This run uses the ASAP7 PDK with modified .lib files. The gates' delay, capacitance and power values were changed, so the results differ from those of the original ASAP7. The other PDK files (.lef, .gds, wire RC) are unchanged.

==> config.mk <==
export PLATFORM = asap7
export DESIGN_NAME = regfile_wb_arbiter
export DESIGN_NICKNAME = d
export VERILOG_FILES = /design/src/rtl/regfile_wb_arbiter.sv
export SDC_FILE = /design/constraint.sdc
export NUM_CORES = 1
export LEC_CHECK = 0
export BC_NLDM_LIB_FILES = /design/modified/asap7sc7p5t_AO_RVT_FF_nldm_211120.lib /design/modified/asap7sc7p5t_INVBUF_RVT_FF_nldm_220122.lib /design/modified/asap7sc7p5t_OA_RVT_FF_nldm_211120.lib /design/modified/asap7sc7p5t_SIMPLE_RVT_FF_nldm_211120.lib /design/modified/asap7sc7p5t_SEQ_RVT_FF_nldm_220123.lib
export BUFFER_PORTS_ARGS = -buffer_cell BUFx2_ASAP7_75t_R
export CORE_MARGIN = 1
export CORE_UTILIZATION = 49
export CORNER = BC
export CTS_CLUSTER_SIZE = 20
export DETAILED_ROUTE_END_ITERATION = 6
export PLACE_DENSITY = 0.86
export RECOVER_POWER = 50
export SETUP_SLACK_MARGIN = 2.0
export SYNTH_ARGS = -nofsm -noshare
export SYNTH_HDL_FRONTEND = slang
export SYNTH_SLANG_ARGS = --single-unit
==> constraint.sdc <==
# times in ps, capacitances in fF
create_clock -name clk -period 519 [get_ports clk]
set_clock_uncertainty 20 [all_clocks]
set_input_delay 25.95 -clock clk [delete_from_list [all_inputs] [get_ports clk]]
set_output_delay 25.95 -clock clk [all_outputs]
set_load 2 [all_outputs]
==> src/rtl/regfile_wb_arbiter.sv <==
// regfile_wb_arbiter
//   Write-back arbiter and sequencer for the single write port of the
//   10-entry register file. Three requesters (0 = ALU, 1 = load unit,
//   2 = round-key unit) present write beats over valid/ready handshakes.
//   A beat with last = 0 locks the port to that requester until its
//   last beat. Accepted beats appear one cycle later on the registered
//   write port. Beats addressed at or above NREG are consumed but raise
//   bad_addr instead of we, so the write-enable decoder never sees them.
//
//   Build option: define REGFILE_WB_RR_EN for round-robin arbitration
//   between bursts; otherwise fixed priority 0 > 1 > 2.
//
// Ports
//   clk        in   rising-edge clock
//   reset      in   synchronous, active-high
//   req_valid  in   [2:0]      per-requester beat valid
//   req_last   in   [2:0]      final beat of a burst
//   req_addr   in   [11:0]     requester i at [4i+3:4i]
//   req_data   in   [3*DW-1:0] requester i at [DW*i+DW-1:DW*i]
//   req_ready  out  [2:0]      combinational, one-hot or zero
//   wa         out  [3:0]      registered write address
//   wd         out  [DW-1:0]   registered write data
//   we         out             registered write enable
//   grant_id   out  [1:0]      requester of the beat on wa/wd/bad_addr
//   bad_addr   out             pulse: accepted beat had addr >= NREG
//
// state  | meaning
// IDLE   | arbitrate among valid requesters every cycle
// LOCK   | burst in progress, only owner may transfer
module regfile_wb_arbiter #(
   parameter int DW   = 32,
   parameter int NREG = 10
) (
   input  logic            clk,
   input  logic            reset,
   input  logic [2:0]      req_valid,
   input  logic [2:0]      req_last,
   input  logic [11:0]     req_addr,
   input  logic [3*DW-1:0] req_data,
   output logic [2:0]      req_ready,
   output logic [3:0]      wa,
   output logic [DW-1:0]   wd,
   output logic            we,
   output logic [1:0]      grant_id,
   output logic            bad_addr
);

   typedef enum logic {S_IDLE = 1'b0, S_LOCK = 1'b1} state_t;

   state_t          state_q, state_d;
   logic [1:0]      owner_q, owner_d;
   logic [1:0]      win;
   logic            win_vld;
   logic [1:0]      sel;
   logic            xfer;
   logic [3:0]      sel_addr;
   logic [DW-1:0]   sel_data;
   logic            sel_last;

   logic            we_q, we_d;
   logic            bad_q, bad_d;
   logic [3:0]      wa_q, wa_d;
   logic [DW-1:0]   wd_q, wd_d;
   logic [1:0]      gid_q, gid_d;

`ifdef REGFILE_WB_RR_EN
   logic [1:0]      ptr_q, ptr_d;
   logic [1:0]      start;
   logic [2:0]      idx;

   // Walk the search order from lowest to highest priority so that the
   // last hit (the first requester after ptr) wins.
   always_comb begin
      win     = 2'd0;
      win_vld = 1'b0;
      idx     = 3'd0;
      start   = (ptr_q == 2'd2) ? 2'd0 : ptr_q + 2'd1;
      for (int k = 2; k >= 0; k--) begin
         idx = {1'b0, start} + 3'(k);
         if (idx >= 3'd3) idx = idx - 3'd3;
         if (req_valid[idx[1:0]]) begin
            win     = idx[1:0];
            win_vld = 1'b1;
         end
      end
   end
`else
   always_comb begin
      win     = 2'd0;
      win_vld = 1'b1;
      if (req_valid[0])      win = 2'd0;
      else if (req_valid[1]) win = 2'd1;
      else if (req_valid[2]) win = 2'd2;
      else                   win_vld = 1'b0;
   end
`endif

   // Ready depends only on valid, state, owner and ptr; the beat mux
   // below is kept off this path.
   always_comb begin
      req_ready = 3'b000;
      sel       = (state_q == S_LOCK) ? owner_q : win;
      if (!reset) begin
         if (state_q == S_LOCK) begin
            case (owner_q)
               2'd0:    req_ready[0] = req_valid[0];
               2'd1:    req_ready[1] = req_valid[1];
               default: req_ready[2] = req_valid[2];
            endcase
         end else if (win_vld) begin
            case (win)
               2'd0:    req_ready[0] = 1'b1;
               2'd1:    req_ready[1] = 1'b1;
               default: req_ready[2] = 1'b1;
            endcase
         end
      end
   end

   assign xfer = |(req_valid & req_ready);

   always_comb begin
      sel_addr = req_addr[3:0];
      sel_data = req_data[DW-1:0];
      sel_last = req_last[0];
      case (sel)
         2'd1: begin
            sel_addr = req_addr[7:4];
            sel_data = req_data[2*DW-1:DW];
            sel_last = req_last[1];
         end
         2'd2: begin
            sel_addr = req_addr[11:8];
            sel_data = req_data[3*DW-1:2*DW];
            sel_last = req_last[2];
         end
         default: ;
      endcase
   end

   always_comb begin
      state_d = state_q;
      owner_d = owner_q;
`ifdef REGFILE_WB_RR_EN
      ptr_d   = ptr_q;
`endif
      we_d    = 1'b0;
      bad_d   = 1'b0;
      wa_d    = wa_q;
      wd_d    = wd_q;
      gid_d   = gid_q;
      if (xfer) begin
         gid_d = sel;
         if (int'(sel_addr) < NREG) begin
            we_d = 1'b1;
            wa_d = sel_addr;
            wd_d = sel_data;
         end else begin
            bad_d = 1'b1;
         end
         if (state_q == S_IDLE) begin
            if (sel_last) begin
`ifdef REGFILE_WB_RR_EN
               ptr_d = win;
`endif
            end else begin
               owner_d = win;
               state_d = S_LOCK;
            end
         end else if (sel_last) begin
            state_d = S_IDLE;
`ifdef REGFILE_WB_RR_EN
            ptr_d   = owner_q;
`endif
         end
      end
   end

   always_ff @(posedge clk) begin
      if (reset) begin
         state_q <= S_IDLE;
         owner_q <= 2'd0;
`ifdef REGFILE_WB_RR_EN
         ptr_q   <= 2'd2;
`endif
         we_q    <= 1'b0;
         bad_q   <= 1'b0;
         wa_q    <= 4'd0;
         wd_q    <= '0;
         gid_q   <= 2'd0;
      end else begin
         state_q <= state_d;
         owner_q <= owner_d;
`ifdef REGFILE_WB_RR_EN
         ptr_q   <= ptr_d;
`endif
         we_q    <= we_d;
         bad_q   <= bad_d;
         wa_q    <= wa_d;
         wd_q    <= wd_d;
         gid_q   <= gid_d;
      end
   end

   assign we       = we_q;
   assign bad_addr = bad_q;
   assign wa       = wa_q;
   assign wd       = wd_q;
   assign grant_id = gid_q;

endmodule
==> asap7_excerpts/config.mk <==
# From asap7/config.mk (excerpt)
# The design's config.mk overrides what is set with ?=.
export DONT_USE_CELLS          = *x1p*_ASAP7* *xp*_ASAP7*
export DONT_USE_CELLS          += SDF* ICG*
export IO_PLACER_H             ?= M4
export IO_PLACER_V             ?= M5
export PLACE_DENSITY ?= 0.60
export MIN_ROUTING_LAYER       ?= M2
export MIN_CLK_ROUTING_LAYER   ?= M4
export MAX_ROUTING_LAYER       ?= M7
==> asap7_excerpts/tech.lef <==
# From asap7/lef/asap7_tech_1x_201209.lef (excerpt)
LAYER M2
  TYPE ROUTING ;
  DIRECTION HORIZONTAL ;
  WIDTH 0.018 ;
  PITCH 0.045 0.036 ;
END M2
LAYER M3
  TYPE ROUTING ;
  DIRECTION VERTICAL ;
  PITCH 0.036 ;
  WIDTH 0.018 ;
END M3
LAYER M4
  TYPE ROUTING ;
  DIRECTION HORIZONTAL ;
  PITCH 0.048 ;
  WIDTH 0.024 ;
END M4
LAYER M5
  TYPE ROUTING ;
  DIRECTION VERTICAL ;
  PITCH 0.048 ;
  WIDTH 0.024 ;
END M5
LAYER M6
  TYPE ROUTING ;
  DIRECTION HORIZONTAL ;
  PITCH 0.064 ;
  WIDTH 0.032 ;
END M6
LAYER M7
  TYPE ROUTING ;
  DIRECTION VERTICAL ;
  PITCH 0.064 ;
  WIDTH 0.032 ;
  TYPE ROUTING ;
  DIRECTION VERTICAL ;
END M7
# From asap7/lef/asap7sc7p5t_28_R_1x_220121a.lef (excerpt)
SITE asap7sc7p5t
  CLASS CORE ;
  SIZE 0.054 BY 0.270 ;
END asap7sc7p5t
==> asap7_excerpts/setRC.tcl <==
# From asap7/setRC.tcl (excerpt)
# kohm/um and fF/um, for estimates until the routed wires are extracted.
set_layer_rc -layer M2 -resistance 4.62311E-02 -capacitance 1.84542E-01
set_layer_rc -layer M3 -resistance 3.63251E-02 -capacitance 1.53955E-01
set_layer_rc -layer M4 -resistance 2.03083E-02 -capacitance 1.89434E-01
set_layer_rc -layer M5 -resistance 1.93005E-02 -capacitance 1.71593E-01
set_layer_rc -layer M6 -resistance 1.18619E-02 -capacitance 1.76146E-01
set_layer_rc -layer M7 -resistance 1.25311E-02 -capacitance 1.47030E-01
set_wire_rc -signal -resistance 3.23151E-02 -capacitance 1.73323E-01
set_wire_rc -clock -resistance 5.13971E-02 -capacitance 1.44549E-01
==> asap7_excerpts/modified/cells.lib <==
/* modified .lib (not the original values) */
/* An excerpt, not the whole library; the values are the modified ones that the flow read. Cells:
   for some kinds of gate, the type with the most total area after synthesis (run 1). It also covers
   part of the worst setup path after synthesis (run 1). Some of that path's arcs have their delay
   table, with only the index points near the path's slews and loads. Where several tables fit an
   arc's edges, the slowest sets its delay; tables that set no delay on this path are left out. The
   other tables are samples, cut to their first index points. Units and nominal conditions, the same
   in each file, are given once. Everything else is left out. */
/* /design/modified/asap7sc7p5t_AO_RVT_FF_nldm_211120.lib (modified) */
library (asap7sc7p5t_AO_RVT_FF_nldm_211120) {
  delay_model : table_lookup;
  capacitive_load_unit (1,ff);
  leakage_power_unit : "1pW";
  time_unit : "1ps";
  voltage_unit : "1V";
  input_threshold_pct_fall : 50;
  input_threshold_pct_rise : 50;
  nom_voltage : 0.77;
  output_threshold_pct_fall : 50;
  output_threshold_pct_rise : 50;
  slew_lower_threshold_pct_fall : 10;
  slew_lower_threshold_pct_rise : 10;
  slew_upper_threshold_pct_fall : 90;
  slew_upper_threshold_pct_rise : 90;
  lu_table_template (delay_template_7x7_x1) {
    variable_1 : input_net_transition;
    variable_2 : total_output_net_capacitance;
  }
  power_lut_template (power_template_7x7_x1) {
    variable_1 : input_transition_time;
    variable_2 : total_output_net_capacitance;
  }
  cell (AO222x2_ASAP7_75t_R) {
    area : 0.17496;
    leakage_power () {
      value : 122.118;
    }
    pin (Y) {
      direction : output;
      function : "(A1 * A2) + (B1 * B2) + (C1 * C2)";
      internal_power () {
        related_pin : "C2";
        when : "(!A1 * !A2 * !B1 * !B2 * C1)";
        rise_power (power_template_7x7_x1) {
          index_1 ("5, 10");
          index_2 ("1.44, 2.88, 5.76");
          values ( \
            "0.236971, 0.245708, 0.256843", \
            "0.231969, 0.240551, 0.25207" \
          );
        }
      }
    }
    pin (A1) {
      direction : input;
      capacitance : 0.575288;
    }
    pin (A2) {
      direction : input;
      capacitance : 0.543203;
    }
    pin (B1) {
      direction : input;
      capacitance : 0.571683;
    }
    pin (B2) {
      direction : input;
      capacitance : 0.528055;
    }
    pin (C1) {
      direction : input;
      capacitance : 0.613221;
    }
    pin (C2) {
      direction : input;
      capacitance : 0.572792;
    }
  }
  cell (AO22x1_ASAP7_75t_R) {
    area : 0.13122;
    pin (Y) {
      direction : output;
      function : "(A1 * A2) + (B1 * B2)";
      timing () {
        related_pin : "A2";
        timing_sense : positive_unate;
        timing_type : combinational;
        when : "(A1 * !B1 * B2)";
        cell_fall (delay_template_7x7_x1) {
          index_1 ("10, 20, 40");
          index_2 ("0.72, 1.44");
          values ( \
            "19.5234, 21.97", \
            "21.8242, 24.2651", \
            "25.4651, 27.9899" \
          );
        }
      }
    }
    pin (A1) {
      direction : input;
      capacitance : 0.390214;
    }
    pin (A2) {
      direction : input;
      capacitance : 0.424027;
    }
    pin (B1) {
      direction : input;
      capacitance : 0.413117;
    }
    pin (B2) {
      direction : input;
      capacitance : 0.438161;
    }
  }
  cell (AO32x1_ASAP7_75t_R) {
    area : 0.11664;
    pin (Y) {
      direction : output;
      function : "(A1 * A2 * A3) + (B1 * B2)";
      timing () {
        related_pin : "A3";
        timing_sense : positive_unate;
        timing_type : combinational;
        when : "(A1 * A2 * B1 * !B2)";
        cell_fall (delay_template_7x7_x1) {
          index_1 ("5, 10");
          index_2 ("0.72, 1.44");
          values ( \
            "22.6804, 25.2496", \
            "23.9052, 26.4801" \
          );
        }
      }
    }
    pin (A1) {
      direction : input;
      capacitance : 0.522577;
    }
    pin (A2) {
      direction : input;
      capacitance : 0.441553;
    }
    pin (A3) {
      direction : input;
      capacitance : 0.486401;
    }
    pin (B1) {
      direction : input;
      capacitance : 0.456754;
    }
    pin (B2) {
      direction : input;
      capacitance : 0.416504;
    }
  }
}
/* /design/modified/asap7sc7p5t_INVBUF_RVT_FF_nldm_220122.lib (modified) */
library (asap7sc7p5t_INVBUF_RVT_FF_nldm_211120) {
  lu_table_template (delay_template_7x7_x1) {
    variable_1 : input_net_transition;
    variable_2 : total_output_net_capacitance;
  }
  cell (BUFx12f_ASAP7_75t_R) {
    area : 0.26244;
    pin (Y) {
      direction : output;
      function : "A";
      timing () {
        related_pin : "A";
        timing_sense : positive_unate;
        timing_type : combinational;
        cell_fall (delay_template_7x7_x1) {
          index_1 ("5, 10");
          index_2 ("5.76, 11.52, 23.04");
          values ( \
            "9.55656, 10.9191, 13.1925", \
            "10.8067, 12.1703, 14.461" \
          );
        }
      }
    }
    pin (A) {
      direction : input;
      capacitance : 1.97733;
    }
  }
  cell (BUFx2_ASAP7_75t_R) {
    area : 0.0729;
    leakage_power () {
      value : 82.6297;
    }
    pin (Y) {
      direction : output;
      function : "A";
    }
    pin (A) {
      direction : input;
      capacitance : 0.438552;
    }
  }
  cell (BUFx6f_ASAP7_75t_R) {
    area : 0.1458;
    pin (Y) {
      direction : output;
      function : "A";
      timing () {
        related_pin : "A";
        timing_sense : positive_unate;
        timing_type : combinational;
        cell_fall (delay_template_7x7_x1) {
          index_1 ("10, 20, 40");
          index_2 ("5.76, 11.52");
          values ( \
            "11.6876, 13.8411", \
            "14.1061, 16.2201", \
            "17.6202, 19.8323" \
          );
        }
      }
    }
    pin (A) {
      direction : input;
      capacitance : 1.0132;
    }
  }
  cell (INVx1_ASAP7_75t_R) {
    area : 0.04374;
    leakage_power () {
      value : 32.6162;
    }
    pin (Y) {
      direction : output;
      function : "!A";
      timing () {
        related_pin : "A";
        timing_sense : negative_unate;
        timing_type : combinational;
        cell_rise (delay_template_7x7_x1) {
          index_1 ("5, 10, 20");
          index_2 ("0.72, 1.44, 2.88");
          values ( \
            "4.94214, 6.82132, 10.5011", \
            "6.34855, 8.42151, 12.0847", \
            "8.33889, 11.0924, 15.4313" \
          );
        }
      }
    }
    pin (A) {
      direction : input;
      capacitance : 0.724739;
    }
  }
}
/* /design/modified/asap7sc7p5t_OA_RVT_FF_nldm_211120.lib (modified) */
library (asap7sc7p5t_OA_RVT_FF_nldm_211120) {
  lu_table_template (delay_template_7x7_x1) {
    variable_1 : input_net_transition;
    variable_2 : total_output_net_capacitance;
  }
  power_lut_template (power_template_7x7_x1) {
    variable_1 : input_transition_time;
    variable_2 : total_output_net_capacitance;
  }
  cell (OAI22x1_ASAP7_75t_R) {
    area : 0.1458;
    leakage_power () {
      value : 122.48;
    }
    pin (Y) {
      direction : output;
      function : "(!A1 * !A2) + (!B1 * !B2)";
      timing () {
        related_pin : "B2";
        timing_sense : negative_unate;
        timing_type : combinational;
        when : "(A1 * A2 * !B1)";
        cell_rise (delay_template_7x7_x1) {
          index_1 ("5, 10, 20");
          index_2 ("0.72, 1.44");
          values ( \
            "6.9099, 8.33325", \
            "8.0316, 9.46534", \
            "10.1709, 11.8424" \
          );
        }
      }
      internal_power () {
        related_pin : "B2";
        when : "(!A1 * A2 * !B1)";
        rise_power (power_template_7x7_x1) {
          index_1 ("5, 10, 20");
          index_2 ("0.72, 1.44");
          values ( \
            "0.544419, 0.545864", \
            "0.53509, 0.535536", \
            "0.533407, 0.534489" \
          );
        }
      }
    }
    pin (A1) {
      direction : input;
      capacitance : 0.89823;
    }
    pin (A2) {
      direction : input;
      capacitance : 1.00139;
    }
    pin (B1) {
      direction : input;
      capacitance : 0.828292;
    }
    pin (B2) {
      direction : input;
      capacitance : 0.936945;
    }
  }
}
/* /design/modified/asap7sc7p5t_SIMPLE_RVT_FF_nldm_211120.lib (modified) */
library (asap7sc7p5t_SIMPLE_RVT_FF_nldm_250407) {
  lu_table_template (delay_template_7x7) {
    variable_1 : input_net_transition;
    variable_2 : total_output_net_capacitance;
  }
  cell (AND3x1_ASAP7_75t_R) {
    area : 0.08748;
    cell_leakage_power : 36.7549;
    leakage_power () {
      value : 36.7549;
    }
    pin (Y) {
      direction : output;
      function : "(A * B * C)";
      timing () {
        related_pin : "A";
        timing_sense : positive_unate;
        timing_type : combinational;
        cell_rise (delay_template_7x7) {
          index_1 ("5, 10, 20");
          index_2 ("0.72, 1.44, 2.88");
          values ( \
            "10.9034, 12.6755, 15.7014", \
            "11.7726, 13.5349, 16.5561", \
            "13.4957, 15.2672, 18.2979" \
          );
        }
      }
    }
    pin (A) {
      direction : input;
      capacitance : 0.522658;
    }
    pin (B) {
      direction : input;
      capacitance : 0.489958;
    }
    pin (C) {
      direction : input;
      capacitance : 0.516334;
    }
  }
  cell (NOR2x1_ASAP7_75t_R) {
    area : 0.08748;
    cell_leakage_power : 45.4142;
    leakage_power () {
      value : 45.4142;
    }
    pin (Y) {
      direction : output;
      function : "(!A * !B)";
    }
    pin (A) {
      direction : input;
      capacitance : 1.02407;
    }
    pin (B) {
      direction : input;
      capacitance : 1.03794;
    }
  }
  cell (NOR2x2_ASAP7_75t_R) {
    area : 0.1458;
    pin (Y) {
      direction : output;
      function : "(!A * !B)";
      timing () {
        related_pin : "A";
        timing_sense : negative_unate;
        timing_type : combinational;
        cell_fall (delay_template_7x7) {
          index_1 ("5, 10");
          index_2 ("1.44, 2.88");
          values ( \
            "7.90321, 9.95461", \
            "9.62919, 11.7015" \
          );
        }
      }
    }
    pin (A) {
      direction : input;
      capacitance : 1.98181;
    }
    pin (B) {
      direction : input;
      capacitance : 2.09299;
    }
  }
  cell (OR2x2_ASAP7_75t_R) {
    area : 0.08748;
    cell_leakage_power : 63.0114;
    leakage_power () {
      value : 63.0114;
    }
    pin (Y) {
      direction : output;
      function : "(A) + (B)";
    }
    pin (A) {
      direction : input;
      capacitance : 0.505225;
    }
    pin (B) {
      direction : input;
      capacitance : 0.503397;
    }
  }
  cell (OR4x1_ASAP7_75t_R) {
    area : 0.10206;
    pin (Y) {
      direction : output;
      function : "(A) + (B) + (C) + (D)";
      timing () {
        related_pin : "D";
        timing_sense : positive_unate;
        timing_type : combinational;
        cell_fall (delay_template_7x7) {
          index_1 ("10, 20");
          index_2 ("2.88, 5.76, 11.52");
          values ( \
            "40.62, 50.1275, 67.0682", \
            "42.4367, 51.9269, 68.8866" \
          );
        }
      }
    }
    pin (A) {
      direction : input;
      capacitance : 0.578098;
    }
    pin (B) {
      direction : input;
      capacitance : 0.540008;
    }
    pin (C) {
      direction : input;
      capacitance : 0.538854;
    }
    pin (D) {
      direction : input;
      capacitance : 0.55479;
    }
  }
  cell (XOR2x2_ASAP7_75t_R) {
    area : 0.16038;
    cell_leakage_power : 124.599;
    leakage_power () {
      value : 124.599;
    }
    pin (Y) {
      direction : output;
      function : "(A * !B) + (!A * B)";
      timing () {
        related_pin : "A";
        timing_sense : non_unate;
        timing_type : combinational;
        cell_rise (delay_template_7x7) {
          index_1 ("5, 10");
          index_2 ("1.44, 2.88, 5.76");
          values ( \
            "20.6544, 22.966, 26.901", \
            "21.9664, 24.2817, 28.2159" \
          );
        }
      }
    }
    pin (A) {
      direction : input;
      capacitance : 1.08545;
    }
    pin (B) {
      direction : input;
      capacitance : 1.1791;
    }
  }
}
/* /design/modified/asap7sc7p5t_SEQ_RVT_FF_nldm_220123.lib (modified) */
library (asap7sc7p5t_SEQ_RVT_FF_nldm_220123) {
  lu_table_template (delay_template_7x7) {
    variable_1 : input_net_transition;
    variable_2 : total_output_net_capacitance;
  }
  power_lut_template (passive_power_template_7x1) {
    variable_1 : input_transition_time;
  }
  cell (DFFHQNx1_ASAP7_75t_R) {
    area : 0.2916;
    leakage_power () {
      value : 114.53;
    }
    pin (QN) {
      direction : output;
      function : "IQN";
      timing () {
        related_pin : "CLK";
        timing_sense : non_unate;
        timing_type : rising_edge;
        cell_rise (delay_template_7x7) {
          index_1 ("5, 10, 20");
          index_2 ("0.72, 1.44, 2.88");
          values ( \
            "22.9533, 25.2186, 28.9224", \
            "24.0229, 26.2611, 29.9691", \
            "25.7664, 28.033, 31.7361" \
          );
        }
      }
    }
    pin (CLK) {
      direction : input;
      capacitance : 0.375847;
      internal_power () {
        when : "(!D * !QN)";
        fall_power (passive_power_template_7x1) {
          index_1 ("5, 10");
          values ( \
            "0.664244, 0.658882" \
          );
        }
      }
    }
    pin (D) {
      direction : input;
      capacitance : 0.447372;
    }
    ff (IQN,IQNN) {
      clocked_on : "CLK";
      next_state : "!D";
    }
  }
}
The following results are with the modified .lib, not the original.
* Cells and area after synthesis (run 1), for the excerpt's cell types
** Instances and area
- DFFHQNx1 :: count 43, area 12.539 µm²
- AO222x2 :: count 33, area 5.774 µm²
- OAI22x1 :: count 32, area 4.666 µm²
- INVx1 :: count 76, area 3.324 µm²
- BUFx2 :: count 19, area 1.385 µm²
- BUFx12f :: count 3, area 0.787 µm²
- AO22x1 :: count 5, area 0.656 µm²
- BUFx6f :: count 4, area 0.583 µm²
- AND3x1 :: count 6, area 0.525 µm²
- NOR2x1 :: count 6, area 0.525 µm²
- NOR2x2 :: count 3, area 0.437 µm²
- AO32x1 :: count 2, area 0.233 µm²
- OR2x2 :: count 2, area 0.175 µm²
- XOR2x2 :: count 1, area 0.160 µm²
- OR4x1 :: count 1, area 0.102 µm²
- other types (15) :: count 44, area 5.132 µm²
- all cells :: count 280, area 37.004 µm²

* Cell delays on the worst setup path before layout (run 1)
Ideal clock, no wire load.
** Start of the path
- Kind :: input port to flip-flop
- Input arrival :: 26.0 ps
** Arc by arc
- BUFx6f :: arc A to Y, edges rise to rise, input transition 0.0 ps, fanout 8, output load 5.87 fF, cell delay 8.9 ps
- NOR2x2 :: arc A to Y, edges rise to fall, input transition 7.2 ps, fanout 3, output load 1.56 fF, cell delay 8.8 ps
- AO32x1 :: arc A3 to Y, edges fall to fall, input transition 9.7 ps, fanout 3, output load 1.38 fF, cell delay 26.2 ps
- AO22x1 :: arc A2 to Y, edges fall to fall, input transition 12.3 ps, fanout 2, output load 1.04 fF, cell delay 21.1 ps
- OR4x1 :: arc D to Y, edges fall to fall, input transition 10.1 ps, fanout 5, output load 2.96 fF, cell delay 40.9 ps
- AO21x1 :: arc A1 to Y, edges fall to fall, input transition 25.3 ps, fanout 1, output load 1.01 fF, cell delay 21.5 ps
- BUFx6f :: arc A to Y, edges fall to fall, input transition 10.0 ps, fanout 8, output load 10.37 fF, cell delay 13.4 ps
- BUFx12f :: arc A to Y, edges fall to fall, input transition 9.5 ps, fanout 10, output load 9.25 fF, cell delay 11.5 ps
- OAI22x1 :: arc B2 to Y, edges fall to rise, input transition 6.4 ps, fanout 1, output load 0.45 fF, cell delay 6.7 ps
** At the end point
- Data arrival time :: 185.0 ps
- Data required time :: 488.7 ps
- Path slack :: 303.7 ps

The following results are with the modified .lib, not the original.
==> results of run 1 <==
layer usage:
layer,routed length (µm),up-vias
M7,0,-
M6,0,0
M5,63,2
M4,151,74
M3,370,259
M2,307,1621
M1,-,1294
Yosys cell counts, drive strengths merged:
| cell type | n |
|---|---|
| AND2 | 4 |
| AND3 | 6 |
| AND4 | 3 |
| AO21 | 4 |
| AO22 | 5 |
| AO221 | 3 |
| AO222 | 33 |
| AO32 | 2 |
| AOI21 | 3 |
| AOI211 | 4 |
| AOI22 | 2 |
| AOI221 | 1 |
| BUF | 29 |
| DFFHQN | 43 |
| INV | 76 |
| NOR2 | 9 |
| OA21 | 9 |
| OA211 | 3 |
| OA22 | 1 |
| OAI21 | 3 |
| OAI22 | 32 |
| OR2 | 2 |
| OR3 | 1 |
| OR4 | 1 |
| XOR2 | 1 |
flip-flops by register name (all words and copies together) (netlist names):
register  flops
we            1
owner_q       2
bad_addr      1
state_q       1
wd           32
wa            4
grant_id      2
power by group through the flow:
stage	logic, mW	clock network (mW)	registers (mW)
4_1_cts	0.174	0.0636	0.170
2_1_floorplan	0.134	0	0.170
6_report	0.173	0.0628	0.170
3_5_place_dp	0.173	0	0.175
3_3_place_gp	0.171	0	0.174
5_1_grt	0.182	0.0667	0.172
final timing paths:
path | start | end | slack, ps
setup reg to reg | state_q | wd[12] | 148
hold reg to reg | wd[23] | wd[23] | 3
setup / recovery | state_q | wd[12] | 148
hold / removal | req_valid[1] | owner_q[0] | 2
metrics by stage:
step           instance area (µm²)  worst slack (ps)
2_1_floorplan                 37.0               304
3_3_place_gp                  47.5               181
3_5_place_dp                  47.5               176
4_1_cts                       48.4               172
5_1_grt                       48.4               150
6_report                      48.4               148
worst max-delay path: stages, from the launching register on:
cell	delay, ps
DFFHQNx1	54
NOR2x2	15
AO32x1	85
AO22x1	43
OR4x1	43
AO21x1	21
BUFx3	26
OAI22x1	16
cells in the final DEF (no fill, tap or decap), drive strengths merged:
master and n:
BUF 169, INV 78, DFFHQN 43, AO222 33, OAI22 32, OA21 9
NOR2 9, AND3 6, AO22 5, AO21 4, AND2 4, AOI211 4
OA211 3, AO221 3, OAI21 3, AND4 3, AOI21 3, AO32 2
OR2 2, AOI22 2, XOR2 1, OR4 1, AOI221 1, OA22 1
OR3 1
area by class of cell:
| cell class | instances | area share, % |
|---|---|---|
| clock buffer | 6 | 1.23 |
| inverter | 76 | 6.87 |
| multi-input combinational | 132 | 37.4 |
| tap | 62 | 3.73 |
| clock inverter | 2 | 0.271 |
| sequential | 43 | 25.9 |
| timing repair buffer | 163 | 24.6 |
kinds of logic after synthesis:
group	share of synthesized area [%]
buffers and inverters	17.2
xor gates and xnor gates	0.433
and+or+nand+nor	6.78
DFF	33.9
AOI/OAI and AO/OA	41.7
==> impl_metrics.csv, run 1 <==
group,metric,value,unit
floorplanning,die_x,10.7,µm
clocking,path_clk_slew,19,ps
timing,setup_tns,0,ps
timing,min_period,371,ps
grt,track_usage,9.59,%
setup_path,worst_setup_path_start_kind,"register",
floorplanning,io_pins,159,
route,drc,0,
timing,tightest_slew,212,ps
timing,grt_setup_unrepaired,"false",
synth,ys_seq_elements,43,
synth,yosysUniqueCellTypes,30,
layout,insertedDiodeCount,0,
clocking,cts-root-buf,"BUFx2",
clocking,cts_tree,"built",
layout,ff_latch_area,12.5,µm²
synth,avgSynthCellArea,0.132,µm²
floorplanning,dieArea,114,µm²
grt,grt_overflow,0,
layout,nFillCells,399,
pwr,internal_power,0.274,mW
floorplanning,initial_core_util,51.2,%
layout,layout-drive-gt1-share,53.8,%
pwr,ir_drop,0.00226,V
timing,fin_crit_sh,71.5,%
run_status,outcome,"complete, no violations",
route,initialDrtViolationCount,86,
pwr,power_switching,0.133,mW
grt,grt_max_degree,40,
clocking,cts_hold_repair.buffers,3,
synth,yosysTopAreaCell,"DFFHQNx1",
layout,multiInputGateArea,18.1,µm²
synth,syn_nets,396,
clocking,cts_made_buffers,5,
min_path,hold_depth,3,
timing,drv_slew,0,
synth,synth_top_cell_area_share,33.9,%
route,wl,892,µm
clocking,ctsResizeCount,0,
clocking,clk_path_buf_depth,2,
route,viasPerCell,6.71,
layout,final_cell_count_no_fill,484,
floorplanning,die_h,10.7,µm
setup_path,crit_required,518,ps
placed_design,io_buffers,158,
placed_design,place_congestion,0.521,
pwr,power.total,0.406,mW
layout,fin_nets,537,
timing,whs,2.14,ps
synth,synth_top_cells_by_area,"DFFHQNx1 (34%), AO222x2 (16%), OAI22x1 (13%)",
timing,finalHoldViolCount,0,
setup_path,crit_type,"reg -> reg",
placed_design,hpwl,715,µm
route,vias,3250,
synth,ys_warn_count,1,
timing,slew_headroom,33.8,%
layout,fin_util,66.9,%
pwr,power_density,8390,nW/µm²
setup_path,r2r_cells,7,
grt,m4_usage,5.16,%
pwr,pwr-share-clk,15.5,%
synth,synthCells,280,
clocking,cts_htree_levels,2,
clocking,cts_setup_buffers,0,
pwr,combPwrFrac,42.6,%
pwr,p_leak,21.4,nW
setup_path,end_kind,"register",
setup_path,crit_arrival,370,ps
grt,grtUsagem3,17.1,%
synth,ys_seq_area_share,33.9,%
synth,syn-cell-area,37.0,µm²
pwr,p_seq_share,41.9,%
clocking,clock-sinks,43,
timing,finalSetupViolCount,0,
floorplanning,core_region_area,72.3,µm²
timing,max_freq,2.69,GHz
grt,grt_pass1_vias,3236,
route,ant_nets,0,
grt,grt_pass1_wl,1430,µm
layout,area_growth,30.8,%
job,maxCapViolCount,0,
placed_design,place_inst,473,
grt,busiest_layer,"M2",
route,avgRoutedWirePerCell,1.84,µm
grt,grt_util_m2,20.4,%
floorplanning,num_rows,31,
route,dr.pass1.iters,2,
pwr,swShare,32.6,%
min_path,min_path_type,"in -> reg",
clocking,insertion_delay,28,ps
setup_path,crit_fanout,39,
Note: power is estimated with default switching activity, not from simulation.
==> run 2: changes to the inputs <==
--- a/config.mk
+++ b/config.mk
@@ -5,14 +5,15 @@
 export SDC_FILE = /design/constraint.sdc
 export NUM_CORES = 1
 export LEC_CHECK = 0
+export ABC_AREA = 1
 export BC_NLDM_LIB_FILES = /design/modified/asap7sc7p5t_AO_RVT_FF_nldm_211120.lib /design/modified/asap7sc7p5t_INVBUF_RVT_FF_nldm_220122.lib /design/modified/asap7sc7p5t_OA_RVT_FF_nldm_211120.lib /design/modified/asap7sc7p5t_SIMPLE_RVT_FF_nldm_211120.lib /design/modified/asap7sc7p5t_SEQ_RVT_FF_nldm_220123.lib
 export BUFFER_PORTS_ARGS = -buffer_cell BUFx2_ASAP7_75t_R
 export CORE_MARGIN = 1
-export CORE_UTILIZATION = 49
+export CORE_UTILIZATION = 45
 export CORNER = BC
 export CTS_CLUSTER_SIZE = 20
 export DETAILED_ROUTE_END_ITERATION = 6
-export PLACE_DENSITY = 0.86
+export PLACE_DENSITY = 0.79
 export RECOVER_POWER = 50
 export SETUP_SLACK_MARGIN = 2.0
 export SYNTH_ARGS = -nofsm -noshare
==> constraint.sdc (replaced) <==
# times in ps, capacitances in fF
create_clock -name clk -period 330 [get_ports clk]
set_clock_uncertainty 20 [all_clocks]
set_input_delay 16.5 -clock clk [delete_from_list [all_inputs] [get_ports clk]]
set_output_delay 16.5 -clock clk [all_outputs]
set_load 2 [all_outputs]
The following results are with the modified .lib, not the original.
==> run 2 against run 1 <==
  * Area after synthesis is 26% higher
  * Sequential power is 28% higher
  * Die area is 30% higher
  * Cell count is 41% higher
  * Via count is 18% higher
  * Setup slack worse by 82 ps
  * Non-clock buffer count is 36 higher
  * Design area is 27% higher
  * Combinational power is 49% higher
  * Utilization is 6.4 points lower
  * Total power is 35% higher
  * Largest cell class unchanged
  * First-iteration DRC count is 1.2% higher
==> impl_metrics.csv, run 2 <==
group,metric,value,unit
setup_path,crit_fanout,67,
route,drc,0,
clocking,insertion_delay,27,ps
route,initialDrtViolationCount,87,
timing,grt_setup_unrepaired,"false",
setup_path,crit_arrival,266,ps
clocking,path_clk_slew,17,ps
layout,multiInputGateArea,25.5,µm²
layout,fin_nets,724,
layout,mostFrequentLayoutCells,"BUFx2 (200), INVx1 (133), OAI21x1 (44)",
timing,finalHoldViolCount,0,
synth,synthArstFlopShare,0,%
setup_path,max_stage_delay,28,ps
layout,insertedDiodeCount,0,
layout,ff_latch_area,12.5,µm²
setup_path,crit_path_end,"wd[31]",
synth,ys_seq_area_share,26.9,%
setup_path,cp_num_cells,13,
synth,synth_ff_type,"DFFHQNx1",
timing,whs,2.01,ps
grt,grt_pass1_wl,1710,µm
setup_path,crit_chain,"INVx1 > NAND2x2 > OAI21x1 > INVx2 > NAND2x1 > BUFx3 > NAND3x1 > NAND2x1 > OAI21x1 > NAND2x2 > BUFx6f > AND2x2 > NOR2x2",
placed_design,place_congestion,0.546,
placed_design,placed_cell_area,58.4,µm²
grt,grt_util_m2,17.1,%
setup_path,crit_type,"reg -> reg",
grt,busiest_layer,"M3",
layout,nFillCells,541,
grt,grtUsagem3,17.2,%
timing,drv_slew,0,
synth,yosysTopAreaCell,"DFFHQNx1",
layout,largest_reg_flops,32,
placed_design,io_buffers,158,
route,ant_nets,0,
clocking,clock-sinks,43,
synth,ys_warn_count,1,
synth,syn_nets,541,
floorplanning,dieArea,148,µm²
route,wl,1040,µm
synth,synthTopCellsByCount,"INVx1 (132), OAI21x1 (44), DFFHQNx1 (43)",
synth,synth_top_cells_by_area,"DFFHQNx1 (27%), INVx1 (12%), OAI21x1 (11%)",
layout,fin_util,60.6,%
setup_path,worst_setup_path_start_kind,"register",
timing,min_period,264,ps
clocking,cts_htree_levels,2,
clocking,cts_made_buffers,5,
synth,yosysUniqueCellTypes,21,
synth,yosysMostFrequentCell,"INVx1",
clocking,cts_hold_repair.buffers,36,
grt,grt_max_degree,68,
route,viasPerCell,5.65,
setup_path,crit_required,332,ps
pwr,power.total,0.548,mW
layout,layout-drive-gt1-share,47.0,%
setup_path,slowest_stage,"DFFHQNx1",
timing,max_freq,3.79,GHz
setup_path,crit_family,"simple AND/OR/NAND/NOR gates",
setup_path,worstReg2RegEnd,"wd[31]",
clocking,cts_setup_buffers,0,
pwr,power_density,8920,nW/µm²
layout,final_area,61.4,µm²
floorplanning,die_x,12.2,µm
pwr,ir_drop,0.00288,V
grt,m4_usage,4.20,%
timing,finalSetupViolCount,0,
floorplanning,core_region_area,101,µm²
clocking,cts_tree,"built",
grt,track_usage,8.63,%
job,maxCapViolCount,0,
synth,synthCells,425,
floorplanning,die_h,12.2,µm
setup_path,worst-path-buf-inv,4,
min_path,min_path_type,"in -> reg",
synth,syn-cell-area,46.7,µm²
synth,synth_top_cell_area_share,26.9,%
clocking,ctsResizeCount,0,
floorplanning,num_rows,37,
synth,avgSynthCellArea,0.110,µm²
setup_path,r2r_cells,13,
timing,tightest_slew,99.8,ps
route,avgRoutedWirePerCell,1.53,µm
placed_design,hpwl,795,µm
floorplanning,initial_core_util,46.0,%
timing,slew_headroom,68.8,%
route,dr.pass1.iters,4,
route,vias,3845,
layout,area_growth,31.7,%
timing,fin_crit_sh,80.1,%
setup_path,end_kind,"register",
timing,setup_tns,0,ps
setup_path,cp-startpoint,"state_q",
setup_path,r2r-start,"state_q",
run_status,outcome,"complete, no violations",
setup_path,regToRegSetupSlack,66,ps
pwr,p_leak,29.8,nW
clocking,cts-root-buf,"BUFx2",
grt,grt_pass1_vias,4088,
layout,final_common_cell,"BUFx2",
synth,ys_seq_elements,43,
grt,grt_overflow,0,
clocking,clk_path_buf_depth,2,
floorplanning,io_pins,159,
[run 2: changes by cell type in the layout (fill, tap and decap cells not counted), moves of 4 or more]
cell	previous run	this run
INVx1	76	133
OAI21x1	3	44
BUFx2	166	200
AO222x2	33	0
AND2x2	4	36
AO21x1	4	34
NOR2x2	3	30
NAND2x1	0	11
NAND3x1	0	10
AO22x1	5	0
AOI211x1	4	0
NAND2x2	0	4
OA21x2	9	5
[run 2: power by group]
part / internal [mW] / switching, mW / total [mW]
registers: 0.207 / 0.0102 / 0.217
logic: 0.131 / 0.125 / 0.257
clock network: 0.0261 / 0.0480 / 0.0741
[run 2: cell type report]
type                       instances  area share (%)
clock buffer                       6           0.712
inverter                         137            9.85
multi-input combinational        222            41.6
sequential                        43            20.4
tap                               74            3.51
timing repair buffer             199            23.9
[run 2: per-stage QoR]
stage	cells	worst slack, ps
detailed placement	639	89.9
floorplan	425	131
global route	681	60.0
global placement	639	97.5
finish	681	65.8
CTS	681	92.1
[run 2: cells by family after synthesis]
family          after synthesis  share of synthesized area [%]
buf+inv                     160                           18.4
compound gates              118                           29.3
simple gates                104                           25.4
flops                        43                           26.9
[run 2: worst register-to-register path, stage by stage (launching register included)]
cell and delay [ps]:
DFFHQNx1 28, INVx1 21, NAND2x2 12, OAI21x1 10, INVx2 13, NAND2x1 7
BUFx3 21, NAND3x1 19, NAND2x1 9, OAI21x1 17, NAND2x2 7, BUFx6f 14
AND2x2 54, NOR2x2 7
[run 2: how the worst min path moves through the flow]
stage	depth (start not counted)	start	slack, ps	to
floorplan	2	wa[1]	7	wa[1]
global placement	2	wa[2]	8	wa[2]
detailed placement	2	wa[1]	9	wa[1]
CTS	6	req_addr[1]	2	wa[1]
global route	6	req_addr[1]	3	wa[1]
finish	7	req_addr[7]	2	bad_addr
[run 2: layer usage]
layer	wire length (µm)	part of all wire [%]
M2	353	34
M6	0	0
M4	133	13
M5	85	8.2
M7	0	0
M3	468	45
